<file path="config.mk">
export PLATFORM = asap7
export DESIGN_NAME = systolic_drain_flat
export DESIGN_NICKNAME = d
export VERILOG_FILES = /design/src/rtl/systolic_drain_if.sv /design/src/rtl/systolic_drain.sv /design/src/flat_wrapper.sv
export SDC_FILE = /design/constraint.sdc
export NUM_CORES = 1
export LEC_CHECK = 0
export BUFFER_PORTS_ARGS = -buffer_cell BUFx3_ASAP7_75t_R
export CAP_MARGIN = 15
export CORE_AREA = 1 1 23 16.7
export CORNER = BC
export DETAILED_ROUTE_END_ITERATION = 10
export DIE_AREA = 0 0 24 17.7
export PLACE_DENSITY = 0.79
export SETUP_SLACK_MARGIN = 50.0
export SLEW_MARGIN = 40
export SYNTH_ARGS = -nofsm -noshare
export SYNTH_HDL_FRONTEND = slang
export SYNTH_SLANG_ARGS = --single-unit
</file>
<file path="constraint.sdc">
# times in ps, capacitances in fF
create_clock -name clk -period 310 [get_ports clk]
set_input_delay 31 -clock clk [delete_from_list [all_inputs] [get_ports clk]]
set_output_delay 31 -clock clk [all_outputs]
set_load 1 [all_outputs]
</file>
<file path="src/rtl/systolic_drain_if.sv">
// Result stream from the systolic drain to the activation/write-back stage.
//
// Handshake: an element transfers on every rising edge where m_valid and
// m_ready are both high. Once m_valid is raised, m_data/m_row/m_col/m_last
// stay frozen until that transfer; m_valid never drops without a transfer
// except through reset. m_ready may be driven freely and is never required
// to wait for m_valid.
interface systolic_drain_if #(
  parameter int N  = 16,
  parameter int RW = 2,
  parameter int CW = 2
);
  logic          m_valid;
  logic          m_ready;
  logic [N-1:0]  m_data;
  logic [RW-1:0] m_row;
  logic [CW-1:0] m_col;
  logic          m_last;

  modport master (
    output m_valid, m_data, m_row, m_col, m_last,
    input  m_ready
  );

  modport slave (
    input  m_valid, m_data, m_row, m_col, m_last,
    output m_ready
  );
endinterface

</file>
<file path="src/rtl/systolic_drain.sv">
// Waits out the systolic array settle time after a start, snapshots the
// accumulator matrix, rescales each element to saturated N-bit fixed point
// and streams the elements out row-major over a valid/ready interface.
module systolic_drain #(
  parameter int N      = 16,
  parameter int AROW   = 3,
  parameter int ACOL   = 3,
  parameter int BCOL   = 3,
  parameter int FRAC   = 8,
  parameter int SETTLE = AROW + ACOL + BCOL
) (
  input  logic                                 clk,
  input  logic                                 rst,
  input  logic                                 start,
  input  logic [AROW-1:0][BCOL-1:0][2*N-1:0]   sys_array,
  output logic                                 busy,
  output logic                                 sat,
  output logic                                 done,
  output logic [1:0]                           dbg_state,
  systolic_drain_if.master                     m
);
  localparam int RW   = (AROW > 1) ? $clog2(AROW) : 1;
  localparam int CW   = (BCOL > 1) ? $clog2(BCOL) : 1;
  localparam int CNTW = $clog2(SETTLE + 1);

  localparam logic [RW-1:0] ROW_END = RW'(AROW - 1);
  localparam logic [CW-1:0] COL_END = CW'(BCOL - 1);
  localparam logic          ONE_EL  = (AROW * BCOL == 1);

  // Saturation bounds expressed at accumulator width.
  localparam logic signed [2*N-1:0] SMAX = {{(N+1){1'b0}}, {(N-1){1'b1}}};
  localparam logic signed [2*N-1:0] SMIN = {{(N+1){1'b1}}, {(N-1){1'b0}}};

  typedef enum logic [1:0] {
    S_IDLE   = 2'd0,
    S_WAIT   = 2'd1,
    S_STREAM = 2'd2
  } state_t;

  state_t                              state;
  logic [CNTW-1:0]                     cnt;
  logic [AROW-1:0][BCOL-1:0][2*N-1:0]  cap;
  logic                                clip;

  logic [RW-1:0] nxt_row;
  logic [CW-1:0] nxt_col;
  logic          nxt_last;
  logic [N:0]    nxt_conv;
  logic [N:0]    first_conv;
  logic          capture;

  // Rescale one accumulator; returns {clamped, element}.
  function automatic logic [N:0] conv(input logic [2*N-1:0] x);
    logic signed [2*N-1:0] y;
    y = $signed(x) >>> FRAC;
    if (y > SMAX)      conv = {1'b1, SMAX[N-1:0]};
    else if (y < SMIN) conv = {1'b1, SMIN[N-1:0]};
    else               conv = {1'b0, y[N-1:0]};
  endfunction

  assign busy      = (state != S_IDLE);
  assign dbg_state = state;
  assign capture   = (state == S_WAIT) && (cnt == '0);

  // Row-major successor of the presented element and its converted value.
  always_comb begin
    nxt_col    = '0;
    nxt_row    = m.m_row;
    nxt_last   = 1'b0;
    if (m.m_col != COL_END) begin
      nxt_col = m.m_col + CW'(1);
    end else begin
      nxt_row = m.m_row + RW'(1);
    end
    nxt_last   = (nxt_row == ROW_END) && (nxt_col == COL_END);
    nxt_conv   = conv(cap[nxt_row][nxt_col]);
    first_conv = conv(sys_array[0][0]);
  end

  // Snapshot of the array, taken once at the end of the settle window.
  always_ff @(posedge clk) begin
    if (capture) cap <= sys_array;
  end

  // Control FSM with registered stream outputs.
  always_ff @(posedge clk or negedge rst) begin
    if (!rst) begin
      state     <= S_IDLE;
      cnt       <= '0;
      clip      <= 1'b0;
      sat       <= 1'b0;
      done      <= 1'b0;
      m.m_valid <= 1'b0;
      m.m_data  <= '0;
      m.m_row   <= '0;
      m.m_col   <= '0;
      m.m_last  <= 1'b0;
    end else begin
      done <= 1'b0;
      case (state)
        S_IDLE: begin
          if (start) begin
            state <= S_WAIT;
            cnt   <= CNTW'(SETTLE - 1);
            sat   <= 1'b0;
          end
        end
        S_WAIT: begin
          if (cnt == '0) begin
            // Element (0,0) is converted straight from the array so it is
            // presented in the same cycle the snapshot lands.
            state     <= S_STREAM;
            m.m_valid <= 1'b1;
            m.m_row   <= '0;
            m.m_col   <= '0;
            m.m_last  <= ONE_EL;
            m.m_data  <= first_conv[N-1:0];
            clip      <= first_conv[N];
          end else begin
            cnt <= cnt - CNTW'(1);
          end
        end
        S_STREAM: begin
          if (m.m_valid && m.m_ready) begin
            if (clip) sat <= 1'b1;
            if (m.m_last) begin
              state     <= S_IDLE;
              m.m_valid <= 1'b0;
              m.m_last  <= 1'b0;
              done      <= 1'b1;
            end else begin
              m.m_row  <= nxt_row;
              m.m_col  <= nxt_col;
              m.m_last <= nxt_last;
              m.m_data <= nxt_conv[N-1:0];
              clip     <= nxt_conv[N];
            end
          end
        end
        default: state <= S_IDLE;
      endcase
    end
  end
endmodule

</file>
<file path="src/flat_wrapper.sv">
// flat-port wrapper written by rule: the top's interface ports become plain ports
module systolic_drain_flat 
#(
  parameter int N      = 16,
  parameter int AROW   = 3,
  parameter int ACOL   = 3,
  parameter int BCOL   = 3,
  parameter int FRAC   = 8,
  parameter int SETTLE = AROW + ACOL + BCOL
)
  (clk, rst, start, sys_array, busy, sat, done, dbg_state, m_m_valid, m_m_data, m_m_row, m_m_col, m_m_last, m_m_ready);
  systolic_drain_if #(.N(N), .RW((2)), .CW((2))) m_i ();
  input  logic clk;
  input  logic rst;
  input  logic start;
  input  logic [AROW-1:0][BCOL-1:0][2*N-1:0] sys_array;
  output logic busy;
  output logic sat;
  output logic done;
  output logic [1:0] dbg_state;
  output wire logic [$bits(m_i.m_valid)-1:0] m_m_valid;
  output wire logic [$bits(m_i.m_data)-1:0] m_m_data;
  output wire logic [$bits(m_i.m_row)-1:0] m_m_row;
  output wire logic [$bits(m_i.m_col)-1:0] m_m_col;
  output wire logic [$bits(m_i.m_last)-1:0] m_m_last;
  input wire logic [$bits(m_i.m_ready)-1:0] m_m_ready;
  assign m_m_valid = m_i.m_valid;
  assign m_m_data = m_i.m_data;
  assign m_m_row = m_i.m_row;
  assign m_m_col = m_i.m_col;
  assign m_m_last = m_i.m_last;
  assign m_i.m_ready = m_m_ready;
  systolic_drain #(.N(N), .AROW(AROW), .ACOL(ACOL), .BCOL(BCOL), .FRAC(FRAC), .SETTLE(SETTLE)) u_core (.clk(clk), .rst(rst), .start(start), .sys_array(sys_array), .busy(busy), .sat(sat), .done(done), .dbg_state(dbg_state), .m(m_i));
endmodule
</file>
# Yosys cells after proc, flatten, opt, wreduce, memory -nomap -nowiden
# Index checks and enable logic that the tools add are counted.
[word_totals] output_inout_bits=27 wordCells=103 reg_bits=319 in_bits=292
[classes] reduce_logical=15 magnitude_cmp=6 n_eq_ne=12 muxes=48 add_sub_neg=3
[ops] cell="$bmux W96 S2" count=1
[ops] cell="$mux W96" count=1
[ops] cell="$mux W17" count=4
[ops] cell="$bmux W32 S2" count=1
[ops] cell="$gt A24 B16 Y1 const B" count=2
[ops] cell="$lt A24 B16 Y1 const B" count=2
[ops] cell="$mux W16" count=3
[ops] cell="$mux W32" count=1
[ops] cell="$pmux W16 S2" count=1
[ops] cell="$mux W2" count=11
[ops] cell="$reduce_and A4 Y1" count=4
[ops] cell="$mux W1" count=15
[ops] cell="$ne A2 B2 Y1 const B" count=5
[ops] cell="$mux W4" count=2
[ops] cell="$pmux W1 S2" count=4
[ops] cell="$pmux W2 S2" count=2
[ops] cell="$pmux W4 S2" count=1
[ops] cell="$reduce_bool A2 Y1" count=4
[ops] cell="$eq A2 B2 Y1 const B" count=3
[ops] cell="$lt A2 B3 Y1 const B" count=2
[ops] cell="$ne A2 B1 Y1 const B" count=3
[ops] cell="$pmux W2 S3" count=1
[ops] cell="$reduce_and A3 Y1" count=2
[ops] cell="$add A2 B1 Y2 const B" count=2
[ops] cell="5 further kinds" count=7

# Depth between registers and ports, before layout
# Gate-level depths: netlist (run 1).
[depth] word_depth=12 mapped_depth=13 mapped_depth_nobuf=9

# Least setup slack after synthesis (run 1)
# OpenSTA, ideal clock, no wires.
[synth_timing] path_kind="flip-flop to flip-flop" from="register u_core.m.m_col[1] (netlist name)" to="register u_core.m.m_data[2] (netlist name)" setup_ps=14.7 required_time_ps=295.3 t_arrival_ps=302.3 setup_slack_ps=-7.0 n_path_buf=2 period_less_slack_ps=317.0 path_stages_with_launch=12 path_cell_list="DFFASRHQNx1 BUFx4f NAND2x1 OR3x1 OA222x2 OA211x2 OR4x1 OR5x2 NAND2x2 BUFx6f OA21x2 OA33x2"
[synth_between] elab_chain_len=12 word_cells_on_any_way=15 cone_classes="add/sub: 1; order compare: 2; eq/ne: 1; mux: 11"
[synth_rtl] item="$ne A2 B2 Y1" line_no="systolic_drain.sv:70" text="if (m.m_col != COL_END) begin"
[synth_rtl] item="$mux W2" line_no="systolic_drain.sv:70"
[synth_rtl] item="$bmux W96 S2" line_no="systolic_drain.sv:76" text="nxt_conv = conv(cap[nxt_row][nxt_col]);"
[synth_rtl] item="$mux W96 (implied by the code)" line_no="systolic_drain.sv:76"
[synth_rtl] item="$bmux W32 S2 (*)" line_no="systolic_drain.sv:76"
[synth_rtl] item="$mux W32 (implied by the code) (*)" line_no="systolic_drain.sv:76"
[synth_rtl] item="$lt A24 B16 Y1" line_no="systolic_drain.sv:57" text="else if (y < SMIN) conv = {1'b1, SMIN[N-1:0]};"
[synth_rtl] item="$mux W17" line_no="systolic_drain.sv:57"
[synth_rtl] item="$mux W17 (*)" line_no="systolic_drain.sv:56" text="if (y > SMAX) conv = {1'b1, SMAX[N-1:0]};"
[synth_rtl] item="$mux W16 (*)" line_no="systolic_drain.sv:126" text="if (m.m_last) begin"
[synth_rtl] item="$mux W16 (*)" line_no="systolic_drain.sv:124" text="if (m.m_valid && m.m_ready) begin"
[synth_rtl] item="$pmux W16 S2 (*)" line_no="systolic_drain.sv:100" text="case (state)"
# Every way passes the cells marked *; elsewhere a longest branch is shown, timed or not. The select of a mux whose other input is x is not followed.
# A chain may end at the register's enable or synchronous reset.

# Final worst setup path (run 1)
[layout_timing] from="register u_core.m.m_col[0] (netlist name)" to="register u_core.m.m_data[6] (netlist name)"
[layout_between] elab_chain_len=12 word_cells_on_any_way=15 cone_classes="add/sub: 1; order compare: 2; eq/ne: 1; mux: 11"
[layout_rtl] item="$ne A2 B2 Y1" line_no="systolic_drain.sv:70"
[layout_rtl] item="$mux W2" line_no="systolic_drain.sv:70"
[layout_rtl] item="$bmux W96 S2" line_no="systolic_drain.sv:76"
[layout_rtl] item="$mux W96 (implied by the code)" line_no="systolic_drain.sv:76"
[layout_rtl] item="$bmux W32 S2 (*)" line_no="systolic_drain.sv:76"
[layout_rtl] item="$mux W32 (implied by the code) (*)" line_no="systolic_drain.sv:76"
[layout_rtl] item="$lt A24 B16 Y1" line_no="systolic_drain.sv:57"
[layout_rtl] item="$mux W17" line_no="systolic_drain.sv:57"
[layout_rtl] item="$mux W17 (*)" line_no="systolic_drain.sv:56"
[layout_rtl] item="$mux W16 (*)" line_no="systolic_drain.sv:126"
[layout_rtl] item="$mux W16 (*)" line_no="systolic_drain.sv:124"
[layout_rtl] item="$pmux W16 S2 (*)" line_no="systolic_drain.sv:100"
# Marks and branches as above.

==> results.json, run 1 <==
{
  "grt_use_total": 0.133,
  "cts_root_buffer": "BUFx8",
  "first_pass_iters": 4,
  "grt_pass1_wl_mm": 7.22,
  "yosysTopAreaCell": "DFFHQNx1",
  "die_area_sq_um": 425,
  "path_clk_slew_ps": 16,
  "cts_sinks": 247,
  "synthTopCellsByArea": "DFFHQNx1 (38%), AO21x1 (14%), NOR2x1 (11%), DFFASRHQNx1 (7.0%), AND2x2 (3.9%)",
  "synth_common_cells": "AO21x1 (261), DFFHQNx1 (216), NOR2x1 (211)",
  "drv_cap": 0,
  "wl_m4_microns": 765,
  "final.setup.tns_ps": -219,
  "nNetsFinal": 2246,
  "io_buffers": 246,
  "crit_arrival_ps": 380,
  "netlist_area_sq_um": 168,
  "finClkSkew_ps": 6.76,
  "die_y_microns": 17.7,
  "initial_core_util": 0.497,
  "max_slew.worst_pin.slew_ps": 162,
  "hold_ws_ps": -0.153,
  "fin_crit_ps": 330,
  "worst_path_most_repeated_cell": "BUFx3",
  "hpwl_mm": 3.31,
  "fmax_ghz": 3.03,
  "globalplace.congestion": 0.606,
  "m3_length_mm": 2.27,
  "max-slew-margin-rel": 0.493,
  "ios": 319,
  "status": "complete, but fails checks",
  "syn-instance-count": 1238,
  "crit_slowest_cell": "DFFASRHQNx1",
  "cts_buffers": 14,
  "grt_pass1_vias": 13300,
  "m2_length_mm": 1.84,
  "clk_latency_ps": 65,
  "violations": "negative hold slack, negative setup slack",
  "synth_top_area_share": 0.376,
  "wl_per_cell_microns": 2.45,
  "worst_hold_path_type": "in2async",
  "drv_slew": 0,
  "route.detailed.drc": 0,
  "rows": 57,
  "clock_path_buffers": 3,
  "cp-end-kind": "flop",
  "ant_nets": 0,
  "via_per_inst": 7.31,
  "yosys_register_bits": 247,
  "fin_ws_ps": -20.0,
  "cts_tree": "done",
  "critical_path_peak_fanout": 7,
  "drt_wl_total_mm": 5.09,
  "avgSynthCellArea_sq_um": 0.135,
  "vias": 15200,
  "path_class": "reg2reg",
  "hold_viol_final": 1,
  "rsz0062_at_grt": "true",
  "cp.buffers_inverters": 2,
  "synthArstFlopShare": 0.126,
  "cellPowerDensity_nw_per_um2": 28300,
  "setup_viol": 15,
  "first_iter_violations": 328,
  "synth.distinct_cells": 45,
  "critPathTopFamily": "simple AND/OR/NAND/NOR gates",
  "core_sq_um": 337,
  "die_w_microns": 24,
  "power_leakage_nw": 148,
  "setup.worst_path.start_class": "flop",
  "grt_overflow": 0,
  "yosysMostFrequentCell": "AO21x1",
  "path_cells": "BUFx3, XNOR2x2, OR3x1, OA211x2, OA222x2, OA21x2, OR5x2, NAND2x2, BUFx3, OAI22x1, AOI22x1",
  "cpPeakStageDelay_ps": 55,
  "finalCritPeriodShare": 1.06,
  "grt_start_max_net_pins": 65,
  "ys_seq_area_frac": 0.446,
  "ys_warn_count": 1,
  "drive_gt1_frac": 0.496,
  "crit_required_ps": 360,
  "area_growth_pct": 38.6,
  "ir_drop_uv": 11400,
  "h-tree-depth": 1,
  "antenna_cells": 0,
  "pre_cts_slack_ps": -9.09,
  "synthFlopType": "DFFHQNx1"
}
-- final timing paths --
| kind | slack, ps | from | end | depth (start not counted) |
|---|---|---|---|---|
| min in group clk | 2 | sys_array[85] | u_core.cap[85] | 4 |
| min | -0.2 | rst | u_core.dbg_state[0] | 3 |
| min reg2reg | 38 | u_core.cnt[3] | u_core.cnt[3] | 1 |
| max in group asynchronous | 274 | rst | u_core.m.m_data[2] | 3 |
| max | -20 | u_core.m.m_col[0] | u_core.m.m_data[6] | 11 |
| max reg2reg | -20 | u_core.m.m_col[0] | u_core.m.m_data[6] | 11 |
-- final cells by class --
cell class                      count  area (sq um)
Clock buffer                       19          4.87
Fill cell                        1466           105
Tap cell                          114          3.32
Multi-Input combinational cell    853          84.0
Sequential cell                   247          74.7
Inverter                           43          2.00
Clock inverter                      5         0.350
Timing Repair Buffer              764          61.7
Tie cell                           31          1.36
-- routing by layer --
metal	global-route usage	part of all wire	vias to the layer above
M2	0.322	0.36	7898
M5	0.0289	0.042	4
M1	-	-	5711
M3	0.243	0.45	1331
M4	0.0597	0.15	222
M6	0	0	0
M7	0	0	-
-- stage by stage --
step           cell area (sq um)  std cells  utilization  total power, mW
6_report                     232       2076        0.689             6.57
5_1_grt                      232       2076        0.689             6.72
3_3_place_gp                 194       1607        0.574             5.46
4_1_cts                      223       1960        0.661             6.43
2_1_floorplan                169       1268            -             4.96
3_5_place_dp                 194       1607        0.574             5.49
-- placed cells by master, fill, tap and decap left out, drive strengths merged, types with 20 or more instances in the layout --
cell type / n
OA33: 20
NOR2: 211
DFFASRHQN: 31
OA21: 34
OR3: 26
INV: 48
NAND2: 22
DFFHQN: 216
AND2: 74
AND3: 51
BUF: 783
AO21: 261
OAI22: 30
OAI21: 23
TIEHI: 31
-- state kept, by name (all words and copies together) (netlist names) --
| name | count |
|---|---|
| u_core.sat | 1 |
| u_core.m.m_last | 1 |
| u_core.m.m_col | 2 |
| u_core.cnt | 4 |
| u_core.done | 1 |
| u_core.clip | 1 |
| u_core.m.m_valid | 1 |
| u_core.cap | 216 |
| u_core.m.m_data | 16 |
| u_core.m.m_row | 2 |
| u_core.dbg_state | 2 |
-- worst register-to-register path: stages, from the launching register on --
cell and delay [ps]:
DFFASRHQNx1 55, BUFx3 22, XNOR2x2 33, OR3x1 25, OA211x2 29, OA222x2 23, OA21x2 14, OR5x2 48
NAND2x2 22, BUFx3 22, OAI22x1 11, AOI22x1 11
-- cell families (layout without fill, tap and decap cells) --
| family | Yosys count | count (layout) | synth area share |
|---|---|---|---|
| xor+xnor | 2 | 2 | 0.00191 |
| flops | 247 | 247 | 0.446 |
| simple gates | 411 | 413 | 0.218 |
| other cells | 1 | 31 | 0.000261 |
| buf+inv | 139 | 831 | 0.0578 |
| compound gates | 438 | 438 | 0.276 |
-- power by group --
| group | internal (mW) | switching, mW | total (mW) |
|---|---|---|---|
| logic | 1.70 | 1.40 | 3.10 |
| registers | 2.18 | 0.424 | 2.60 |
| clock network | 0.442 | 0.434 | 0.876 |
| total | 4.32 | 2.25 | 6.57 |
-- what timing repair did --
item | CTS | global route
pin swaps | 2 | 15
gates resized for setup | 3 | 16
hold buffers | 328 | 110
gates cloned | 1 | 2
setup buffers | 0 | 4
setup endpoints to repair | 17 | 17
hold endpoints to repair | 251 | 66
Note: power is estimated with default switching activity, not from simulation.
==> run 2, diff against run 1 <==
--- a/config.mk
+++ b/config.mk
@@ -11,7 +11,7 @@
 export CORNER = BC
 export DETAILED_ROUTE_END_ITERATION = 10
 export DIE_AREA = 0 0 24 17.7
-export PLACE_DENSITY = 0.79
+export PLACE_DENSITY = 0.77
 export SETUP_SLACK_MARGIN = 50.0
 export SLEW_MARGIN = 40
 export SYNTH_ARGS = -nofsm -noshare
==> constraint.sdc (replaced) <==
# times in ps, capacitances in fF
create_clock -name clk -period 340 [get_ports clk]
set_input_delay 34 -clock clk [delete_from_list [all_inputs] [get_ports clk]]
set_output_delay 34 -clock clk [all_outputs]
set_load 1 [all_outputs]
==> run 2 against run 1 <==
  * The run now ends clean
  * Cell count is 1.9% lower
  * Via count down 2.0%
  * Power fell by 9.3%
  * Clock skew grew 2.0 ps
  * Sequential cell count unchanged
  * Register-to-register slack gained 31 ps
  * Sequential share of layout area grew 0.34 points
  * Critical endpoint is now u_core.m.m_data[13]
==> results.json, run 2 (synthesis gave the netlist of run 1 again) <==
{
  "critical_path_peak_fanout": 12,
  "hold_end": "u_core.cap[286]",
  "globalplace.congestion": 0.595,
  "ant_nets": 0,
  "crit_start": "u_core.m.m_row[0]",
  "r2r_start": "u_core.m.m_row[0]",
  "path_clk_slew_ps": 23,
  "grt_overflow": 0,
  "status": "finished, final reports clean",
  "m2_length_mm": 1.85,
  "first_pass_iters": 4,
  "setup.worst_path.start_class": "flop",
  "core_sq_um": 337,
  "drv_slew": 0,
  "fin_area_sq_um": 230,
  "drt_wl_total_mm": 5.02,
  "hpwl_mm": 3.18,
  "die_y_microns": 17.7,
  "antenna_cells": 0,
  "switching_share": 0.340,
  "hold_start": "sys_array[286]",
  "final.setup.tns_ps": 0,
  "nFillCells": 1647,
  "worst_hold_path_type": "in2reg",
  "p_comb_frac": 0.462,
  "setup_viol": 0,
  "hold_depth": 4,
  "grt_pass1_wl_mm": 7.18,
  "grt_use_total": 0.133,
  "m3_length_mm": 2.23,
  "nNetsFinal": 2207,
  "die_area_sq_um": 425,
  "hold_viol_final": 0,
  "cts_root_buffer": "BUFx8",
  "grt_start_max_net_pins": 110,
  "final_cell_mix": "BUFx2 (430), BUFx3 (278), AO21x1 (258), DFFHQNx1 (216), NOR2x1 (210)",
  "placed_area_sq_um": 190,
  "area_growth_pct": 37.1,
  "cp-end-kind": "flop",
  "r2r_end": "u_core.m.m_data[13]",
  "top_regs": "u_core.cap x216, u_core.m.m_data x16, u_core.cnt x4",
  "r2r_cells": 12,
  "seq_power_share": 0.398,
  "cts_sinks": 247,
  "max-slew-margin-rel": 0.539,
  "crit_arrival_ps": 375,
  "fin_util": 0.681,
  "pre_cts_slack_ps": 8.69,
  "ios": 319,
  "finalCritPeriodShare": 0.967,
  "drv_cap": 0,
  "io_buffers": 246,
  "via_per_inst": 7.30,
  "clk_latency_ps": 66,
  "initial_core_util": 0.497,
  "reg2reg_slack_ps": 11,
  "path_class": "reg2reg",
  "clock_path_buffers": 3,
  "final_common_cell": "BUFx2",
  "ir_drop_uv": 14200,
  "cellPowerDensity_nw_per_um2": 25900,
  "drive_gt1_frac": 0.490,
  "power_leakage_nw": 145,
  "route.detailed.drc": 0,
  "cts_buffers": 14,
  "vias": 14900,
  "p_int_mw": 3.94,
  "largest_reg_flops": 216,
  "p_sw_mw": 2.03,
  "fmax_ghz": 3.04,
  "rsz0062_at_grt": "true",
  "die_w_microns": 24,
  "finClkSkew_ps": 8.75,
  "wl_m4_microns": 732,
  "wl_per_cell_microns": 2.47,
  "crit_required_ps": 386,
  "cts_tree": "done",
  "rows": 57,
  "pwr-share-clk": 0.140,
  "fin_crit_ps": 329,
  "regMostFlops": "u_core.cap",
  "h-tree-depth": 1,
  "grt_pass1_vias": 13000,
  "first_iter_violations": 390,
  "fin_ws_ps": 11.1,
  "max_slew.worst_pin.slew_ps": 148
}
-- run 2: cell count changes in the layout (fill, tap and decap cells not counted), moves of 3 or more --
| cell | delta |
|---|---|
| BUFx3 | -29 |
| INVx3 | -3 |
| BUFx6f | -4 |
| BUFx2 | -10 |
-- run 2: layout make-up --
| type | count | area (sq um) | share of cell area |
|---|---|---|---|
| timing repair buffer | 726 | 59.0 | 0.257 |
| clock buffer | 22 | 5.45 | 0.0237 |
| tap | 114 | 3.32 | 0.0145 |
| tie | 31 | 1.36 | 0.00590 |
| sequential | 247 | 74.7 | 0.325 |
| clock inverter | 2 | 0.175 | 0.000761 |
| multi-input combinational | 852 | 83.8 | 0.365 |
| inverter | 43 | 2.06 | 0.00894 |
-- run 2: worst max-delay path by stage --
| stage | slack, ps | cells after the start | to |
|---|---|---|---|
| floorplan | 28 | 11 | u_core.m.m_data[2] |
| global route | 11 | 10 | u_core.m.m_data[13] |
| finish | 11 | 12 | u_core.m.m_data[13] |
| CTS | 19 | 11 | u_core.m.m_data[10] |
| detailed placement | 9 | 12 | u_core.m.m_data[8] |
| global placement | 13 | 11 | u_core.m.m_data[11] |
-- run 2: worst max-delay path: stages (launching register included) --
cell and delay [ps]:
DFFASRHQNx1 53, BUFx6f 20, INVx6 9, BUFx6f 18, AO21x1 18, OA222x2 24, OA211x2 30, OR4x1 26
OR5x2 43, BUFx6f 17, NAND2x2 11, OA21x2 18, OA33x2 18
-- run 2: through the flow --
step,power [mW],hold slack (ps),instances
2_1_floorplan,4.52,17.1,1268
3_3_place_gp,4.90,37.0,1564
3_5_place_dp,4.92,37.6,1564
4_1_cts,5.84,-17.1,1923
5_1_grt,6.10,0.0944,2037
6_report,5.96,2.22,2037
-- run 2: power groups by stage --
stage / clock (mW) / sequential [mW] / combinational, mW
5_1_grt: 0.867 / 2.39 / 2.84
3_5_place_dp: 0 / 2.40 / 2.52
2_1_floorplan: 0 / 2.33 / 2.18
3_3_place_gp: 0 / 2.40 / 2.50
6_report: 0.837 / 2.37 / 2.75
4_1_cts: 0.836 / 2.37 / 2.64
-- run 2: routing by layer --
metal / global-route usage / part of all wire / vias up
M1: - / - / 5630
M2: 0.317 / 0.37 / 7791
M3: 0.247 / 0.44 / 1235
M4: 0.0624 / 0.15 / 198
M5: 0.0306 / 0.041 / 6
M6: 0 / 0.0012 / 0
M7: 0 / 0 / -
-- run 2: repair_timing --
| action | 4_1_cts | 5_1_grt |
|---|---|---|
| gates cloned | 4 | 1 |
| setup buffers | 9 | 7 |
| endpoints found under the setup margin | 16 | 41 |
| hold buffers | 322 | 105 |
| pin swaps | 8 | 6 |
| gates resized for setup | 12 | 16 |
| hold endpoints to repair | 249 | 59 |
==> run 3, diff against run 2 <==
--- a/config.mk
+++ b/config.mk
@@ -9,9 +9,10 @@
 export CAP_MARGIN = 15
 export CORE_AREA = 1 1 23 16.7
 export CORNER = BC
+export CTS_BUF_LIST = BUFx8_ASAP7_75t_R BUFx16f_ASAP7_75t_R
 export DETAILED_ROUTE_END_ITERATION = 10
 export DIE_AREA = 0 0 24 17.7
-export PLACE_DENSITY = 0.77
+export PLACE_DENSITY = 0.76
 export SETUP_SLACK_MARGIN = 50.0
 export SLEW_MARGIN = 40
 export SYNTH_ARGS = -nofsm -noshare
==> run 3 against run 2 <==
  * Sequential share of layout area barely moved
  * Power fell by 0.76%
  * Clock skew is 3.0 ps lower
  * Combinational power is essentially flat
  * Critical endpoint is now u_core.m.m_data[8]
  * Largest power group unchanged
==> results.json, run 3 (synthesis gave the netlist of run 1 again) <==
{
  "wl_per_cell_microns": 2.36,
  "hold_depth": 4,
  "r2r_end": "u_core.m.m_data[8]",
  "grt_start_max_net_pins": 76,
  "final_common_cell": "BUFx2",
  "crit_required_ps": 388,
  "status": "finished, final reports clean",
  "rows": 57,
  "hold_start": "sys_array[42]",
  "placed_cells": 1568,
  "final.setup.tns_ps": 0,
  "first_pass_iters": 4,
  "max-slew-margin-rel": 0.502,
  "hold_viol_final": 0,
  "cellPowerDensity_nw_per_um2": 25800,
  "hold_end": "u_core.cap[42]",
  "drt_wl_total_mm": 4.83,
  "r2r_start": "u_core.m.m_col[0]",
  "drv_cap": 0,
  "drive_gt1_frac": 0.490,
  "grt_use_total": 0.129,
  "io_buffers": 246,
  "fmax_ghz": 3.11,
  "vias": 14700,
  "max_slew.worst_pin.slew_ps": 159,
  "cts_sinks": 247,
  "die_area_sq_um": 425,
  "nFillCells": 1601,
  "final_cells": 2048,
  "h-tree-depth": 1,
  "reg2reg_slack_ps": 19,
  "hpwl_mm": 3.20,
  "power_leakage_nw": 145,
  "core_sq_um": 337,
  "top_regs": "u_core.cap x216, u_core.m.m_data x16, u_core.cnt x4",
  "ant_nets": 0,
  "finalCritPeriodShare": 0.945,
  "cts_tree": "done",
  "nNetsFinal": 2218,
  "die_y_microns": 17.7,
  "rsz0062_at_grt": "true",
  "grt_pass1_vias": 13000,
  "ios": 319,
  "setup.worst_path.start_class": "flop",
  "crit_arrival_ps": 369,
  "drv_slew": 0,
  "finClkSkew_ps": 5.80,
  "path_class": "reg2reg",
  "critical_path_peak_fanout": 7,
  "clock_path_buffers": 3,
  "die_w_microns": 24,
  "path_clk_slew_ps": 17,
  "antenna_cells": 0,
  "initial_core_util": 0.497,
  "r2r_cells": 10,
  "grt_overflow": 0,
  "cp-end-kind": "flop",
  "globalplace.congestion": 0.601,
  "via_per_inst": 7.20,
  "fin_crit_ps": 321,
  "grt_pass1_wl_mm": 7.03,
  "ir_drop_uv": 12300,
  "area_growth_pct": 37.1,
  "cts_buffers": 14,
  "route.detailed.drc": 0,
  "cts_root_buffer": "BUFx8",
  "final_cell_mix": "BUFx2 (430), BUFx3 (284), AO21x1 (259), DFFHQNx1 (216), NOR2x1 (211)",
  "setup_viol": 0,
  "p_total_mw": 5.92,
  "largest_reg_flops": 216,
  "clk_latency_ps": 63,
  "worst_hold_path_type": "in2reg",
  "first_iter_violations": 464,
  "regMostFlops": "u_core.cap"
}
==> run 3: changes by cell type in the layout (fill, tap and decap cells not counted), sizes merged <==
cell and change:
BUF +7, INV +4
==> run 3: metrics by stage <==
| step | utilization | area, sq um | worst slack, ps | hold WS [ps] |
|---|---|---|---|---|
| 2_1_floorplan | - | 169 | 27.8 | 17.1 |
| 3_3_place_gp | 0.564 | 190 | 8.61 | 38.2 |
| 3_5_place_dp | 0.564 | 190 | 5.00 | 38.0 |
| 4_1_cts | 0.656 | 221 | 19.8 | -17.1 |
| 5_1_grt | 0.681 | 230 | 15.8 | 1.84 |
| 6_report | 0.681 | 230 | 18.8 | 4.68 |
==> run 3: power breakdown <==
group | total [mW] | switching (mW) | internal (mW)
combinational | 2.75 | 1.23 | 1.51
clock | 0.798 | 0.391 | 0.407
sequential | 2.37 | 0.386 | 1.99
total | 5.92 | 2.01 | 3.91
==> run 3: how the worst max path moves through the flow <==
stage / start / slack (ps) / end / depth (start not counted)
2_1_floorplan: u_core.m.m_col[1] / 28 / u_core.m.m_data[2] / 11
3_3_place_gp: u_core.m.m_col[0] / 9 / u_core.m.m_data[4] / 11
3_5_place_dp: u_core.m.m_col[0] / 5 / u_core.m.m_data[4] / 11
4_1_cts: u_core.m.m_col[0] / 20 / u_core.m.m_data[4] / 11
5_1_grt: u_core.m.m_row[0] / 16 / u_core.m.m_data[10] / 12
6_report: u_core.m.m_col[0] / 19 / u_core.m.m_data[8] / 10
==> run 3: worst max-delay path, stage by stage, from the launching register on <==
cell and delay [ps]:
DFFASRHQNx1 58, BUFx6f 19, XNOR2x2 32, OR3x1 22, OA211x2 25, OA211x2 23
OR2x2 17, OR5x2 47, NAND2x2 19, OA211x2 23, OA33x2 18
==> run 3: final cells by class <==
type                            instances  area (sq um)  area share
Clock buffer                           18          4.90      0.0213
Clock inverter                          6         0.365     0.00159
Inverter                               43          2.03     0.00882
Multi-Input combinational cell        852          83.6       0.364
Sequential cell                       247          74.7       0.325
Tap cell                              114          3.32      0.0145
Tie cell                               31          1.36     0.00590
Timing Repair Buffer                  737          59.4       0.259
==> run 3: what timing repair did <==
item | 4_1_cts | 5_1_grt
setup buffers | 19 | 4
resized for setup | 11 | 11
hold buffers | 324 | 104
gates cloned | 4 | 1
endpoints found under the setup margin | 15 | 16
endpoints found under the hold margin | 250 | 58
pin swaps | 16 | 8
==> run 3: layer usage <==
| layer | GRT usage | wire length, microns | up-vias |
|---|---|---|---|
| M1 | - | - | 5651 |
| M2 | 0.323 | 1840 | 7703 |
| M3 | 0.233 | 2090 | 1174 |
| M4 | 0.0555 | 714 | 202 |
| M5 | 0.0260 | 177 | 8 |
| M6 | 0 | 6 | 0 |
| M7 | 0 | 0 | - |
